$ cat src/rtl/multicycle_control_v2.sv
// multicycle_control_v2: control FSM for a multicycle CPU datapath.
// Decodes the IR opcode and sequences fetch/decode/execute/memory/writeback.
// It drives the datapath muxes, the ALU op, and the PC, IR and register-file enables.
// Memory states can wait on a mem_ready handshake guarded by a timeout.
// HALT and ERROR are terminal states that only reset_n leaves.
// Ports:
//   clk, reset_n        rising-edge clock, asynchronous active-low reset
//   instruction         IR contents; opcode is the top WIDTH_OPCODE bits
//   zero                ALU result == 0 (branch condition)
//   mem_ready           memory access completes this cycle
//   IR_Write .. RegWrite datapath controls, decoded from state (+ zero, mem_ready)
//   halted, error       flags held for as long as the FSM sits in HALT / ERROR
//   state_dbg           current state encoding
module multicycle_control_v2 #(
  parameter int unsigned INSTRUCTION_WIDTH = 16,
  parameter int unsigned WIDTH_OPCODE      = 4,
  parameter int unsigned USE_MEM_HANDSHAKE = 1,
  parameter int unsigned MEM_TIMEOUT       = 15
) (
  input  logic                         clk,
  input  logic                         reset_n,
  input  logic [INSTRUCTION_WIDTH-1:0] instruction,
  input  logic                         zero,
  input  logic                         mem_ready,
  output logic                         IR_Write,
  output logic                         MemToReg,
  output logic                         Mem_Read_not_Write,
  output logic                         Mem_Select,
  output logic [1:0]                   PC_Source,
  output logic                         pc_write_enable,
  output logic                         alu_src_a,
  output logic [1:0]                   alu_src_b,
  output logic [2:0]                   ALUop,
  output logic                         RegWrite,
  output logic                         halted,
  output logic                         error,
  output logic [3:0]                   state_dbg
);

  localparam int unsigned CNT_W  = 8;
  localparam int unsigned OPC_LO = INSTRUCTION_WIDTH - WIDTH_OPCODE;

  localparam logic [WIDTH_OPCODE-1:0] OP_NOP  = WIDTH_OPCODE'(0);
  localparam logic [WIDTH_OPCODE-1:0] OP_ADD  = WIDTH_OPCODE'(1);
  localparam logic [WIDTH_OPCODE-1:0] OP_ADDI = WIDTH_OPCODE'(2);
  localparam logic [WIDTH_OPCODE-1:0] OP_LR   = WIDTH_OPCODE'(3);
  localparam logic [WIDTH_OPCODE-1:0] OP_SR   = WIDTH_OPCODE'(4);
  localparam logic [WIDTH_OPCODE-1:0] OP_BNE  = WIDTH_OPCODE'(5);
  localparam logic [WIDTH_OPCODE-1:0] OP_LI   = WIDTH_OPCODE'(6);
  localparam logic [WIDTH_OPCODE-1:0] OP_SUB  = WIDTH_OPCODE'(7);
  localparam logic [WIDTH_OPCODE-1:0] OP_BEQ  = WIDTH_OPCODE'(8);
  localparam logic [WIDTH_OPCODE-1:0] OP_JMP  = WIDTH_OPCODE'(9);
  localparam logic [WIDTH_OPCODE-1:0] OP_AND  = WIDTH_OPCODE'(10);
  localparam logic [WIDTH_OPCODE-1:0] OP_OR   = WIDTH_OPCODE'(11);
  localparam logic [WIDTH_OPCODE-1:0] OP_HALT = WIDTH_OPCODE'(15);

  localparam logic [2:0] ALU_ADD = 3'd0;
  localparam logic [2:0] ALU_SUB = 3'd1;
  localparam logic [2:0] ALU_AND = 3'd2;
  localparam logic [2:0] ALU_OR  = 3'd3;

  localparam logic [CNT_W-1:0] TIMEOUT_CNT = CNT_W'(MEM_TIMEOUT);

  typedef enum logic [3:0] {
    S_RESET     = 4'd0,
    S_IF        = 4'd1,
    S_ID        = 4'd2,
    S_R_EXE     = 4'd3,
    S_LR_ADDR   = 4'd4,
    S_SR_ADDR   = 4'd5,
    S_BRANCH    = 4'd6,
    S_JUMP      = 4'd7,
    S_HALT      = 4'd8,
    S_MEM_READ  = 4'd9,
    S_MEM_WB    = 4'd10,
    S_MEM_STORE = 4'd11,
    S_ALU_WB    = 4'd12,
    S_ERROR     = 4'd13
  } state_e;

  state_e                  state_q, state_d;
  logic [CNT_W-1:0]        wait_cnt_q, wait_cnt_d;
  logic [WIDTH_OPCODE-1:0] opcode;
  logic                    mem_rdy;
  logic                    mem_wait;
  logic                    take_branch;
  logic                    unused_instr_bits;

  assign opcode            = instruction[INSTRUCTION_WIDTH-1 -: WIDTH_OPCODE];
  assign unused_instr_bits = ^instruction[OPC_LO-1:0];
  assign state_dbg         = state_q;

  // Without the handshake every memory access is assumed to finish in one cycle.
  assign mem_rdy = (USE_MEM_HANDSHAKE != 0) ? mem_ready : 1'b1;

  // States that stall on memory and therefore run the timeout counter.
  assign mem_wait = ((state_q == S_IF) || (state_q == S_MEM_READ) ||
                     (state_q == S_MEM_STORE)) && !mem_rdy;

  assign take_branch = (opcode == OP_BNE) ? !zero : zero;

  // State and wait-counter registers.
  always_ff @(posedge clk or negedge reset_n) begin
    if (!reset_n) begin
      state_q    <= S_RESET;
      wait_cnt_q <= '0;
    end else begin
      state_q    <= state_d;
      wait_cnt_q <= wait_cnt_d;
    end
  end

  // Next-state and control decode.
  always_comb begin
    state_d            = state_q;
    wait_cnt_d         = '0;
    IR_Write           = 1'b0;
    MemToReg           = 1'b0;
    Mem_Read_not_Write = 1'b1;
    Mem_Select         = 1'b0;
    PC_Source          = 2'd0;
    pc_write_enable    = 1'b0;
    alu_src_a          = 1'b0;
    alu_src_b          = 2'd0;
    ALUop              = ALU_ADD;
    RegWrite           = 1'b0;
    halted             = 1'b0;
    error              = 1'b0;

    case (state_q)
      S_RESET: begin
        PC_Source       = 2'd3;
        pc_write_enable = 1'b1;
        state_d         = S_IF;
      end
      S_IF: begin
        alu_src_b       = 2'd1;
        IR_Write        = mem_rdy;
        pc_write_enable = mem_rdy;
        if (mem_rdy) state_d = S_ID;
      end
      S_ID: begin
        // PC + immediate is latched in the ALU buffer as the branch target.
        alu_src_b = 2'd2;
        case (opcode)
          OP_NOP:                                       state_d = S_IF;
          OP_ADD, OP_ADDI, OP_LI, OP_SUB, OP_AND, OP_OR: state_d = S_R_EXE;
          OP_LR:                                        state_d = S_LR_ADDR;
          OP_SR:                                        state_d = S_SR_ADDR;
          OP_BNE, OP_BEQ:                               state_d = S_BRANCH;
          OP_JMP:                                       state_d = S_JUMP;
          OP_HALT:                                      state_d = S_HALT;
          default:                                      state_d = S_ERROR;
        endcase
      end
      S_R_EXE: begin
        alu_src_a = 1'b1;
        alu_src_b = ((opcode == OP_ADDI) || (opcode == OP_LI)) ? 2'd2 : 2'd0;
        case (opcode)
          OP_SUB:  ALUop = ALU_SUB;
          OP_AND:  ALUop = ALU_AND;
          OP_OR:   ALUop = ALU_OR;
          default: ALUop = ALU_ADD;
        endcase
        state_d = S_ALU_WB;
      end
      S_ALU_WB: begin
        RegWrite = 1'b1;
        state_d  = S_IF;
      end
      S_LR_ADDR: begin
        alu_src_a = 1'b1;
        alu_src_b = 2'd2;
        state_d   = S_MEM_READ;
      end
      S_SR_ADDR: begin
        alu_src_a = 1'b1;
        alu_src_b = 2'd2;
        state_d   = S_MEM_STORE;
      end
      S_MEM_READ: begin
        Mem_Select = 1'b1;
        if (mem_rdy) state_d = S_MEM_WB;
      end
      S_MEM_WB: begin
        Mem_Select = 1'b1;
        RegWrite   = 1'b1;
        MemToReg   = 1'b1;
        state_d    = S_IF;
      end
      S_MEM_STORE: begin
        Mem_Select         = 1'b1;
        Mem_Read_not_Write = 1'b0;
        if (mem_rdy) state_d = S_IF;
      end
      S_BRANCH: begin
        alu_src_a = 1'b1;
        alu_src_b = 2'd0;
        ALUop     = ALU_SUB;
        if (take_branch) begin
          pc_write_enable = 1'b1;
          PC_Source       = 2'd1;
        end
        state_d = S_IF;
      end
      S_JUMP: begin
        PC_Source       = 2'd2;
        pc_write_enable = 1'b1;
        state_d         = S_IF;
      end
      S_HALT:  halted = 1'b1;
      S_ERROR: error  = 1'b1;
      default: state_d = S_ERROR;
    endcase

    // Stalled memory access: count, or give up once the budget is spent.
    if (mem_wait) begin
      if (wait_cnt_q == TIMEOUT_CNT) state_d = S_ERROR;
      else                           wait_cnt_d = wait_cnt_q + CNT_W'(1);
    end
  end

endmodule

$ cat config.mk
export PLATFORM = asap7
export DESIGN_NAME = multicycle_control_v2
export DESIGN_NICKNAME = d
export VERILOG_FILES = /design/src/rtl/multicycle_control_v2.sv
export SDC_FILE = /design/constraint.sdc
export NUM_CORES = 1
export LEC_CHECK = 0
export BUFFER_PORTS_ARGS = -buffer_cell BUFx2_ASAP7_75t_R
export CORE_ASPECT_RATIO = 2
export CORE_MARGIN = 1
export CORE_UTILIZATION = 30
export CORNER = BC
export DETAILED_ROUTE_END_ITERATION = 12
export PLACE_DENSITY = 0.57
export SLEW_MARGIN = 40
export SYNTH_ARGS = -nofsm -noshare
export SYNTH_HDL_FRONTEND = slang
export SYNTH_SLANG_ARGS = --single-unit
$ cat constraint.sdc
# times in ps, capacitances in fF
create_clock -name clk -period 194 [get_ports clk]
set_clock_uncertainty 10 [all_clocks]
set_input_delay 38.8 -clock clk [delete_from_list [all_inputs] [get_ports clk]]
set_output_delay 38.8 -clock clk [all_outputs]
set_load 3 [all_outputs]
==> results by group, run 1 <==
Power
  • Clock network power share: 9.3%
  • Switching Fraction: 40.3%
  • Cell internal pwr: 478 uW
  • Max VDD drop: 9.21 mV
  • Flop pwr share: 13.8%
  • Power Density: 34000 nW/um^2
  • Comb power frac: 76.9%
  • Net Switching: 322 uW
  • Static Leak: 0.0149 uW

Clock tree
  • H-tree depth: 1
  • Reg clk slew, reported paths: 16 ps
  • Clock tree from TritonCTS: done
  • Worst-Skew Late Latency: 30 ps
  • Clock root cell: BUFx2
  • Max clock buf depth: 2
  • CTS Buf Count: 3
  • CTS Sinks: 12

Die
  • Die area: 85.3 um^2
  • Row count: 37
  • Top Ports: 40
  • Initial Utilization: 30.5%
  • Die width: 7.05 um
  • Chip height: 12.1 um
  • Core area: 50.2 um^2

Critical path
  • Crit path DAT: 177 ps
  • Crit path capture type: output pin
  • R2R cell count: 8
  • Worst reg2reg endpoint: state_dbg[1]
  • Critical path destination: alu_src_b[1]
  • Crit path launch: state_dbg[1]
  • Worst reg2reg setup slack: -3 ps
  • Crit path kind: flop to output pin
  • Reg-to-Reg Start: state_dbg[1]
  • Crit Path Max Fanout: 8
  • Setup crit start kind: flop
  • CP Data Required Time: 145 ps

Cells and area
  • Layout cell share with drive strength beyond 1: 55.6%
  • Filler cells: 259
  • P&R area growth vs syn: 54.0%
  • Non-filler instance count after layout: 261
  • N_diodes: 0
  • Nets: 208

Routing
  • Via count: 1340
  • Antenna Nets Post-Route: 0
  • 1st-pass router iterations: 3
  • DR WL M3: 236 um
  • Wirelength per Cell: 1.46 um
  • Routed wire length: 381 um
  • First DRT Iteration DRCs: 11
  • M4 routed WL: 18 um
  • Via/cell ratio: 5.13
  • DR DRC count: 0
  • WL M2: 112 um

Yosys
  • Mapped Area: 15.3 um^2
  • Avg Synthesized Cell Area: 0.124 um^2
  • Synth async-reset ratio: 100%
  • Number of synthesis warnings: 1
  • Synthesis-stage register bit count: 12
  • Yosys cell types: 31
  • Main synth FF type: DFFASRHQNx1
  • Sequential-to-total area share from yosys stat: 29.7%
  • Cells after Synth: 123

Outcome
  • Status: finished with violations
  • Failing checks: setup timing

GRT
  • First-pass GRT wire length: 624 um
  • GR Overflow Total: 0
  • GRT Total Usage: 5.62%
  • Vias in the first global route: 1401
  • Pin count of the biggest net entering global routing: 14

Place
  • Detail Placement HPWL: 297 um
  • PortBufs: 26
  • GPL Wtd Cong: 0.536
  • Cells after DPL: 245

Timing
  • Hold Fails Final Rpt: 0
  • Slew HR: 86.4%
  • Tmin final: 226 ps
  • FMAX: 4.42 GHz
  • Unrepaired setup endpoints after global routing: yes
  • Setup violators final: 16
  • Fin Hold WS: 10.0 ps
  • Max Slew Vio Count: 0
  • Setup TNS: -287 ps
  • Final WS setup: -32.2 ps
  • Worst Max-Slew Pin Slew: 43.6 ps
  • Period Utilization, post-route: 117%

Hold path
  • Hold Crit Class: input port to asynchronous set/reset pin

Run
  • Max_cap viols: 0
power by group through the flow:
stage	registers [uW]	logic [uW]	clock network (uW)
floorplan	117	341	0
global placement	112	488	0
detailed placement	112	493	0
CTS	111	603	75.5
global route	111	635	78.7
finish	110	615	74.3
sequential cells by signal (all words and copies together), names as in the netlist:
signal and count:
wait_cnt_q 8, state_dbg 4
Yosys cell counts (4+ instances only):
cell type | count | area (um^2)
OR3x1 | 7 | 0.612
BUFx3 | 5 | 0.437
DFFASRHQNx1 | 12 | 4.55
AO21x1 | 7 | 0.612
AND2x2 | 11 | 0.962
INVx1 | 7 | 0.306
OA21x2 | 6 | 0.612
NAND2x1 | 9 | 0.787
NOR2x1 | 5 | 0.437
AND3x1 | 13 | 1.14
INVx2 | 4 | 0.233
cell families (layout without fill, tap and decap cells):
kind of cell / count (synthesis) / in the layout / share of synthesized area, %
AND/OR/NAND/NOR: 56 / 56 / 33.9
other: 2 / 13 / 0.572
flip-flops: 12 / 12 / 29.7
AO/OA/AOI/OAI: 27 / 27 / 20.6
XOR/XNOR: 6 / 6 / 6.29
buffers and inverters: 20 / 73 / 8.87
layout by cell type (no fill, tap or decap), types with 5 or more instances in the layout:
cell / instances
AND2x4: 7
AND2x2: 6
BUFx6f: 12
AO21x1: 7
NOR2x1: 5
DFFASRHQNx1: 12
OA21x2: 6
BUFx3: 31
BUFx2: 18
NAND2x1: 9
TIEHIx1: 12
INVx1: 6
AND3x1: 10
OR3x1: 7
per-layer routing:
layer,part of all wire (%),track usage (%),vias to the layer above
M7,0,0,-
M6,0,0,0
M5,3.4,1.69,0
M4,4.7,1.71,25
M3,62,14.0,67
M2,29,9.26,708
M1,-,-,540
critical path, stage by stage, from the launching register on:
cell,delay (ps)
DFFASRHQNx1,44
BUFx6f,18
BUFx6f,15
AND2x4,14
AO21x1,16
AO32x1,21
BUFx3,15
cell type report:
cell class / count / area, um^2 / share of cell area [%]
clock buffers: 4 / 0.394 / 1.67
tie cells: 13 / 0.569 / 2.41
well taps: 74 / 2.16 / 9.16
repair buffers: 58 / 5.55 / 23.6
multi-input cells: 89 / 9.74 / 41.4
inverters: 11 / 0.583 / 2.48
flip-flops and latches: 12 / 4.55 / 19.3
stage by stage:
| step | util (%) | cell area, um^2 | worst slack [ps] | power [uW] |
|---|---|---|---|---|
| global route | 46.9 | 23.5 | -35.7 | 825 |
| detailed placement | 41.8 | 21.0 | -2.82 | 605 |
| finish | 46.9 | 23.5 | -32.2 | 800 |
| global placement | 41.8 | 21.0 | -2.38 | 600 |
| CTS | 46.5 | 23.3 | -30.8 | 789 |
| floorplan | - | 15.8 | 0.477 | 458 |
worst min-delay path by stage:
stage / end / depth (start not counted) / slack, ps
2_1_floorplan: state_dbg[0] / 0 / 12
3_3_place_gp: wait_cnt_q[3] / 1 / 33
3_5_place_dp: wait_cnt_q[3] / 1 / 33
4_1_cts: wait_cnt_q[3] / 2 / 10
5_1_grt: wait_cnt_q[5] / 2 / 10
6_report: wait_cnt_q[2] / 2 / 10
what timing repair did:
item | CTS | global route
gates cloned | 1 | 0
resized for setup | 33 | 4
endpoints found under the setup margin | 15 | 18
hold endpoints to repair | 12 | 0
setup buffers | 9 | 2
pin swaps | 6 | 3
hold buffers | 1 | 0
Note: power is estimated with default switching activity, not from simulation.
==> inputs of run 2 (changes only) <==
- TNS_END_PERCENT: not set -> 50
==> run 2 against run 1 <==
The run still ends with setup timing unresolved. Combinational power decreased by 5.4%. Wire length decreased by 1.3%. Core utilization decreased by 0.93 points. Critical path depth unchanged. Setup slack improved by 1.5 ps. Register-to-register slack about the same. Clock power about the same. Sequential power about the same. Critical path type unchanged. Critical endpoint is now pc_write_enable. Sequential share of layout area increased by 0.39 points. First-iteration DRC count increased by 18%. Maximum frequency increased by 0.65%.
==> results by group, run 2 (same netlist as run 1, synthesis figures left out) <==
Outcome
  • Status: finished with violations
  • Failing checks: setup timing

Cells and area
  • Most frequent cells in the layout: BUFx3 (29), BUFx2 (18), DFFASRHQNx1 (12), TIEHIx1 (12)
  • Nets: 204 (-1.9%)
  • Max FFs per register: 8 (unchanged)
  • Filler cells: 267 (+3.1%)
  • N_diodes: 0 (unchanged)
  • Reg with most FFs: wait_cnt_q
  • Commonest non-fill, non-tap cell in the layout: BUFx3
  • P&R area growth vs syn: 50.9%
  • Layout cell share with drive strength beyond 1: 54.6% (-0.97 points)

GRT
  • Pin count of the biggest net entering global routing: 14 (unchanged)
  • Vias in the first global route: 1374 (-1.9%)
  • GRT Total Usage: 5.53% (-0.083 points)
  • First-pass GRT wire length: 615 um (-1.4%)
  • GR Overflow Total: 0 (unchanged)

Routing
  • 1st-pass router iterations: 2 (-1)
  • DR DRC count: 0 (unchanged)
  • Routed wire length: 376 um (-1.3%)
  • Via count: 1339 (-0.075%)
  • Antenna Nets Post-Route: 0 (unchanged)
  • First DRT Iteration DRCs: 13 (+2)
  • Wirelength per Cell: 1.46 um (+0.22%)
  • Via/cell ratio: 5.21 (+1.5%)

Run
  • Max_cap viols: 0 (unchanged)

Power
  • Flop pwr share: 14.4% (+0.6 points)
  • Comb power frac: 75.9% (-1.0 points)
  • Static Leak: 0.0145 uW (-2.7%)
  • Net Switching: 315 uW (-2.4%)
  • Cell internal pwr: 452 uW (-5.3%)
  • Switching Fraction: 41.0% (+0.72 points)
  • Power Density: 33200 nW/um^2 (-2.2%)
  • Clock network power share: 9.7% (+0.4 points)
  • Final Power: 767 uW (-4.2%)
  • Max VDD drop: 8.90 mV (-3.4%)

Critical path
  • Crit path DAT: 176 ps (about the same)
  • CP Data Required Time: 145 ps (about the same)
  • Crit-path cells: BUFx6f -> BUFx6f -> AND3x1 -> OA21x2 -> AO221x1 -> BUFx3
  • Critical path's largest stage delay: 44 ps (about the same)
  • CP most frequent cell: BUFx6f
  • Worst reg2reg setup slack: -1 ps (about the same)
  • Crit Path Max Fanout: 8 (unchanged)
  • Reg-to-Reg Start: state_dbg[1]
  • Crit path capture type: output pin
  • Setup crit start kind: flop
  • Crit path kind: flop to output pin
  • CP max-delay cell: DFFASRHQNx1
  • Worst reg2reg endpoint: state_dbg[1]
  • R2R cell count: 8 (unchanged)

Timing
  • Setup violators final: 16 (unchanged)
  • Tmin final: 225 ps (-1.46 ps)
  • Final WS setup: -30.7 ps (+1.46 ps)
  • Slew HR: 86.4% (about the same)
  • Period Utilization, post-route: 116% (-0.75 points)
  • Max Slew Vio Count: 0 (unchanged)
  • Unrepaired setup endpoints after global routing: yes
  • Worst Max-Slew Pin Slew: 43.6 ps (+0.0118 ps)
  • Hold Fails Final Rpt: 0 (unchanged)
  • FMAX: 4.45 GHz (+0.65%)

Place
  • GPL Wtd Cong: 0.536 (unchanged)
  • Pre-CTS setup slack: -2.82 ps (unchanged)
  • Detail Placement HPWL: 297 um (unchanged)
  • PortBufs: 26 (unchanged)

Die
  • Row count: 37 (unchanged)
  • Chip height: 12.1 um (unchanged)
  • Die width: 7.05 um (unchanged)
  • Core area: 50.2 um^2 (unchanged)
  • Top Ports: 40 (unchanged)
  • Initial Utilization: 30.5% (unchanged)
  • Die area: 85.3 um^2 (unchanged)

Clock tree
  • Clock tree from TritonCTS: done
  • Clock root cell: BUFx2
  • Worst-Skew Late Latency: 30 ps (about the same)
  • H-tree depth: 1 (unchanged)
  • CTS Buf Count: 3 (unchanged)
  • CTS Sinks: 12 (unchanged)
  • Max clock buf depth: 2 (unchanged)
  • Reg clk slew, reported paths: 16 ps (about the same)

Hold path
  • Hold Crit Class: input port to asynchronous set/reset pin
run 2: cell count changes in the layout (fill, tap and decap cells not counted), sizes merged:
cell | previous run | this run
BUF | 62 | 58
run 2: what timing repair did:
action | 4_1_cts | 5_1_grt
pin swaps | 5 | 2
hold buffers | 1 | 0
setup buffers | 4 | 2
cloned | 1 | 0
setup endpoints to repair | 15 | 16
endpoints found under the hold margin | 12 | 0
gates resized for setup | 29 | 4
run 2: critical path, delay by kind of cell, from the launching register on:
kind            cells  cell delay, ps
flops               1              44
simple gates        1              11
compound gates      2              39
buf+inv             3              49
run 2: worst max-delay path by stage:
stage / from / end / slack, ps / cells past startpoint
after floorplan: state_dbg[0] / pc_write_enable / 0.5 / 4
after global placement: instruction[12] / PC_Source[0] / -2 / 6
after detailed placement: instruction[12] / PC_Source[0] / -3 / 6
after CTS: state_dbg[1] / pc_write_enable / -31 / 6
after global routing: state_dbg[1] / pc_write_enable / -36 / 6
final: state_dbg[1] / pc_write_enable / -31 / 6
run 2: per-stage QoR:
step | cells | hold WS [ps] | setup TNS, ps | utilization, % | cell area, um^2
detailed placement | 245 | 33.5 | -4.39 | 41.8 | 21.0
global route | 257 | 9.68 | -364 | 46.0 | 23.1
global placement | 245 | 33.5 | -3.22 | 41.8 | 21.0
floorplan | 134 | 11.9 | 0 | - | 15.8
CTS | 255 | 10.5 | -284 | 45.2 | 22.7
finish | 257 | 10.2 | -284 | 46.0 | 23.1
run 2: metal layers:
layer,vias up,wire length [um],global-route usage [%]
M1,532,-,-
M2,716,109,8.86
M3,65,231,14.1
M4,26,20,1.61
M5,0,15,1.69
M6,0,0,0
M7,-,0,0
run 2: layout make-up:
cell class / instances / area, um^2 / area share [%]
Clock buffer: 4 / 0.394 / 1.71
Inverter: 11 / 0.583 / 2.53
Sequential cell: 12 / 4.55 / 19.7
Timing Repair Buffer: 54 / 5.09 / 22.0
Tap cell: 74 / 2.16 / 9.35
Tie cell: 13 / 0.569 / 2.46
Multi-Input combinational cell: 89 / 9.74 / 42.2
run 2: power groups by stage:
| stage | combinational [uW] | sequential (uW) | clock [uW] |
|---|---|---|---|
| after detailed placement | 493 | 112 | 0 |
| final | 582 | 110 | 74.4 |
| after global routing | 601 | 111 | 78.7 |
| after CTS | 562 | 111 | 75.5 |
| after floorplan | 341 | 117 | 0 |
| after global placement | 488 | 112 | 0 |
==> inputs of run 3 (changes only) <==
- BUFFER_PORTS_ARGS: -buffer_cell BUFx2_ASAP7_75t_R -> -buffer_cell BUFx4_ASAP7_75t_R
- SLEW_MARGIN: 40 -> not set
==> run 3 against run 2 <==
Setup slack got worse by 3.5 ps. Critical path type unchanged. Combinational power increased by 12%. Critical endpoint is now alu_src_b[1]. Core utilization increased by 2.8 points. Highest routed layer unchanged. Final cell count increased by 1.6%. Largest cell class unchanged. The run still ends with setup timing unresolved. Wire length decreased by 1.9%.
==> results by group, run 3 (same netlist as run 1, synthesis figures left out) <==
Cells and area
  • Max FFs per register: 8 (unchanged)
  • P&R area growth vs syn: 60.0%
  • Commonest non-fill, non-tap cell in the layout: BUFx3
  • N_diodes: 0 (unchanged)
  • Reg with most FFs: wait_cnt_q
  • Layout cell share with drive strength beyond 1: 55.6% (+0.97 points)
  • Most frequent cells in the layout: BUFx3 (18), BUFx6f (14), BUFx4 (12), DFFASRHQNx1 (12), TIEHIx1 (12)
  • Final Util: 48.8% (+2.8 points)
  • Non-filler instance count after layout: 261 (+1.6%)
  • Filler cells: 258 (-3.4%)
  • Nets: 208 (+2.0%)

Clock tree
  • Clock tree from TritonCTS: done
  • Max clock buf depth: 2 (unchanged)
  • Worst-Skew Late Latency: 31 ps (about the same)
  • H-tree depth: 1 (unchanged)
  • Clock root cell: BUFx2
  • CTS Buf Count: 3 (unchanged)
  • Reg clk slew, reported paths: 18 ps (+2 ps)
  • CTS Sinks: 12 (unchanged)

Routing
  • Routed wire length: 369 um (-1.9%)
  • First DRT Iteration DRCs: 18 (+5)
  • Wirelength per Cell: 1.41 um (-3.4%)
  • DR DRC count: 0 (unchanged)
  • Via/cell ratio: 5.10 (-2.0%)
  • Via count: 1332 (-0.52%)
  • 1st-pass router iterations: 4 (+2)
  • Antenna Nets Post-Route: 0 (unchanged)

Place
  • Detail Placement HPWL: 306 um (+3.1%)
  • Cells after DPL: 248 (+1.2%)
  • Pre-CTS setup slack: -9.58 ps (-6.76 ps)
  • PortBufs: 26 (unchanged)
  • GPL Wtd Cong: 0.539 (+0.54%)

Critical path
  • Crit path kind: flop to output pin
  • Crit Path Max Fanout: 5 (-3)
  • Setup crit start kind: flop
  • CP Data Required Time: 145 ps (about the same)
  • Crit path capture type: output pin
  • Crit path DAT: 179 ps (+4 ps)
  • R2R cell count: 4 (-4)

Timing
  • FMAX: 4.38 GHz (-1.5%)
  • Setup TNS: -347 ps (-62.5 ps)
  • Fin Hold WS: 8.27 ps (-1.88 ps)
  • Slew HR: 86.6% (+0.24 points)
  • Final WS setup: -34.3 ps (-3.52 ps)
  • Period Utilization, post-route: 118% (+1.8 points)
  • Setup violators final: 16 (unchanged)
  • Hold Fails Final Rpt: 0 (unchanged)
  • Tmin final: 228 ps (+3.52 ps)
  • Unrepaired setup endpoints after global routing: yes
  • Worst Max-Slew Pin Slew: 42.8 ps (-0.781 ps)
  • Max Slew Vio Count: 0 (unchanged)

Outcome
  • Failing checks: setup timing
  • Status: finished with violations

Power
  • Static Leak: 0.0160 uW (+9.9%)
  • Max VDD drop: 10.0 mV (+13%)
  • Power Density: 34100 nW/um^2 (+2.6%)

Die
  • Row count: 37 (unchanged)
  • Initial Utilization: 30.5% (unchanged)
  • Core area: 50.2 um^2 (unchanged)
  • Chip height: 12.1 um (unchanged)
  • Top Ports: 40 (unchanged)
  • Die area: 85.3 um^2 (unchanged)
  • Die width: 7.05 um (unchanged)

GRT
  • Vias in the first global route: 1326 (-3.5%)
  • Pin count of the biggest net entering global routing: 13 (-1)
  • GR Overflow Total: 0 (unchanged)
  • GRT Total Usage: 5.39% (-0.14 points)
  • First-pass GRT wire length: 599 um (-2.6%)

Hold path
  • Hold Crit Class: input port to asynchronous set/reset pin

Run
  • Max_cap viols: 0 (unchanged)
==> run 3: changes by cell type in the layout (fill, tap and decap cells not counted), moves of 2 or more <==
cell,previous run,this run
BUFx2,18,6
BUFx6f,10,14
BUFx3,29,18
AND3x2,2,0
BUFx4,0,12
BUFx4f,0,11
==> run 3: routing by layer <==
layer | track usage (%) | routed length [um]
M6 | 0 | 0
M4 | 1.32 | 11
M7 | 0 | 0
M5 | 1.55 | 13
M3 | 13.7 | 231
M2 | 8.98 | 113
==> run 3: what timing repair did <==
action                                  in CTS  in global routing
resized for setup                           25                 16
setup buffers                                1                  5
endpoints found under the setup margin      15                 17
pin swaps                                    5                  4
cloned                                       1                  1
hold buffers                                 1                  0
endpoints found under the hold margin       12                  0
==> run 3: area by class of cell <==
class                   count  area (um^2)  share of cell area, %
flip-flops and latches     12         4.55                   18.6
inverters                  11        0.627                   2.56
multi-input cells          89         9.83                   40.2
well taps                  74         2.16                   8.82
tie cells                  13        0.569                   2.32
clock buffers               4        0.394                   1.61
repair buffers             58         6.34                   25.9
==> run 3: report_power, final <==
group | leakage [uW] | internal [uW] | switching (uW)
sequential | 0.00126 | 94.6 | 14.1
clock | 0.000283 | 43.8 | 32.0
combinational | 0.0144 | 365 | 284
==> run 3: worst paths after layout <==
kind,startpoint,end,slack [ps]
worst max-delay path,state_dbg[1],alu_src_b[1],-34
worst min-delay path,reset_n,wait_cnt_q[7],8
worst max register to register,wait_cnt_q[1],wait_cnt_q[7],15
worst min register to register,wait_cnt_q[6],wait_cnt_q[6],42
max in group asynchronous,reset_n,state_dbg[0],153
min in group clk,instruction[13],state_dbg[2],37
==> run 3: worst max-delay path, cell delays in order (launching register included) <==
cell,delay (ps)
DFFASRHQNx1,48
BUFx6f,19
BUFx6f,14
AND2x4,14
AO21x1,15
AO32x1,23
BUFx4f,15
==> run 3: stage by stage <==
stage | power (uW) | instance area [um^2]
after floorplan | 458 | 15.8
after CTS | 788 | 23.4
after detailed placement | 657 | 22.1
final | 834 | 24.5
after global placement | 654 | 22.1
after global routing | 861 | 24.5
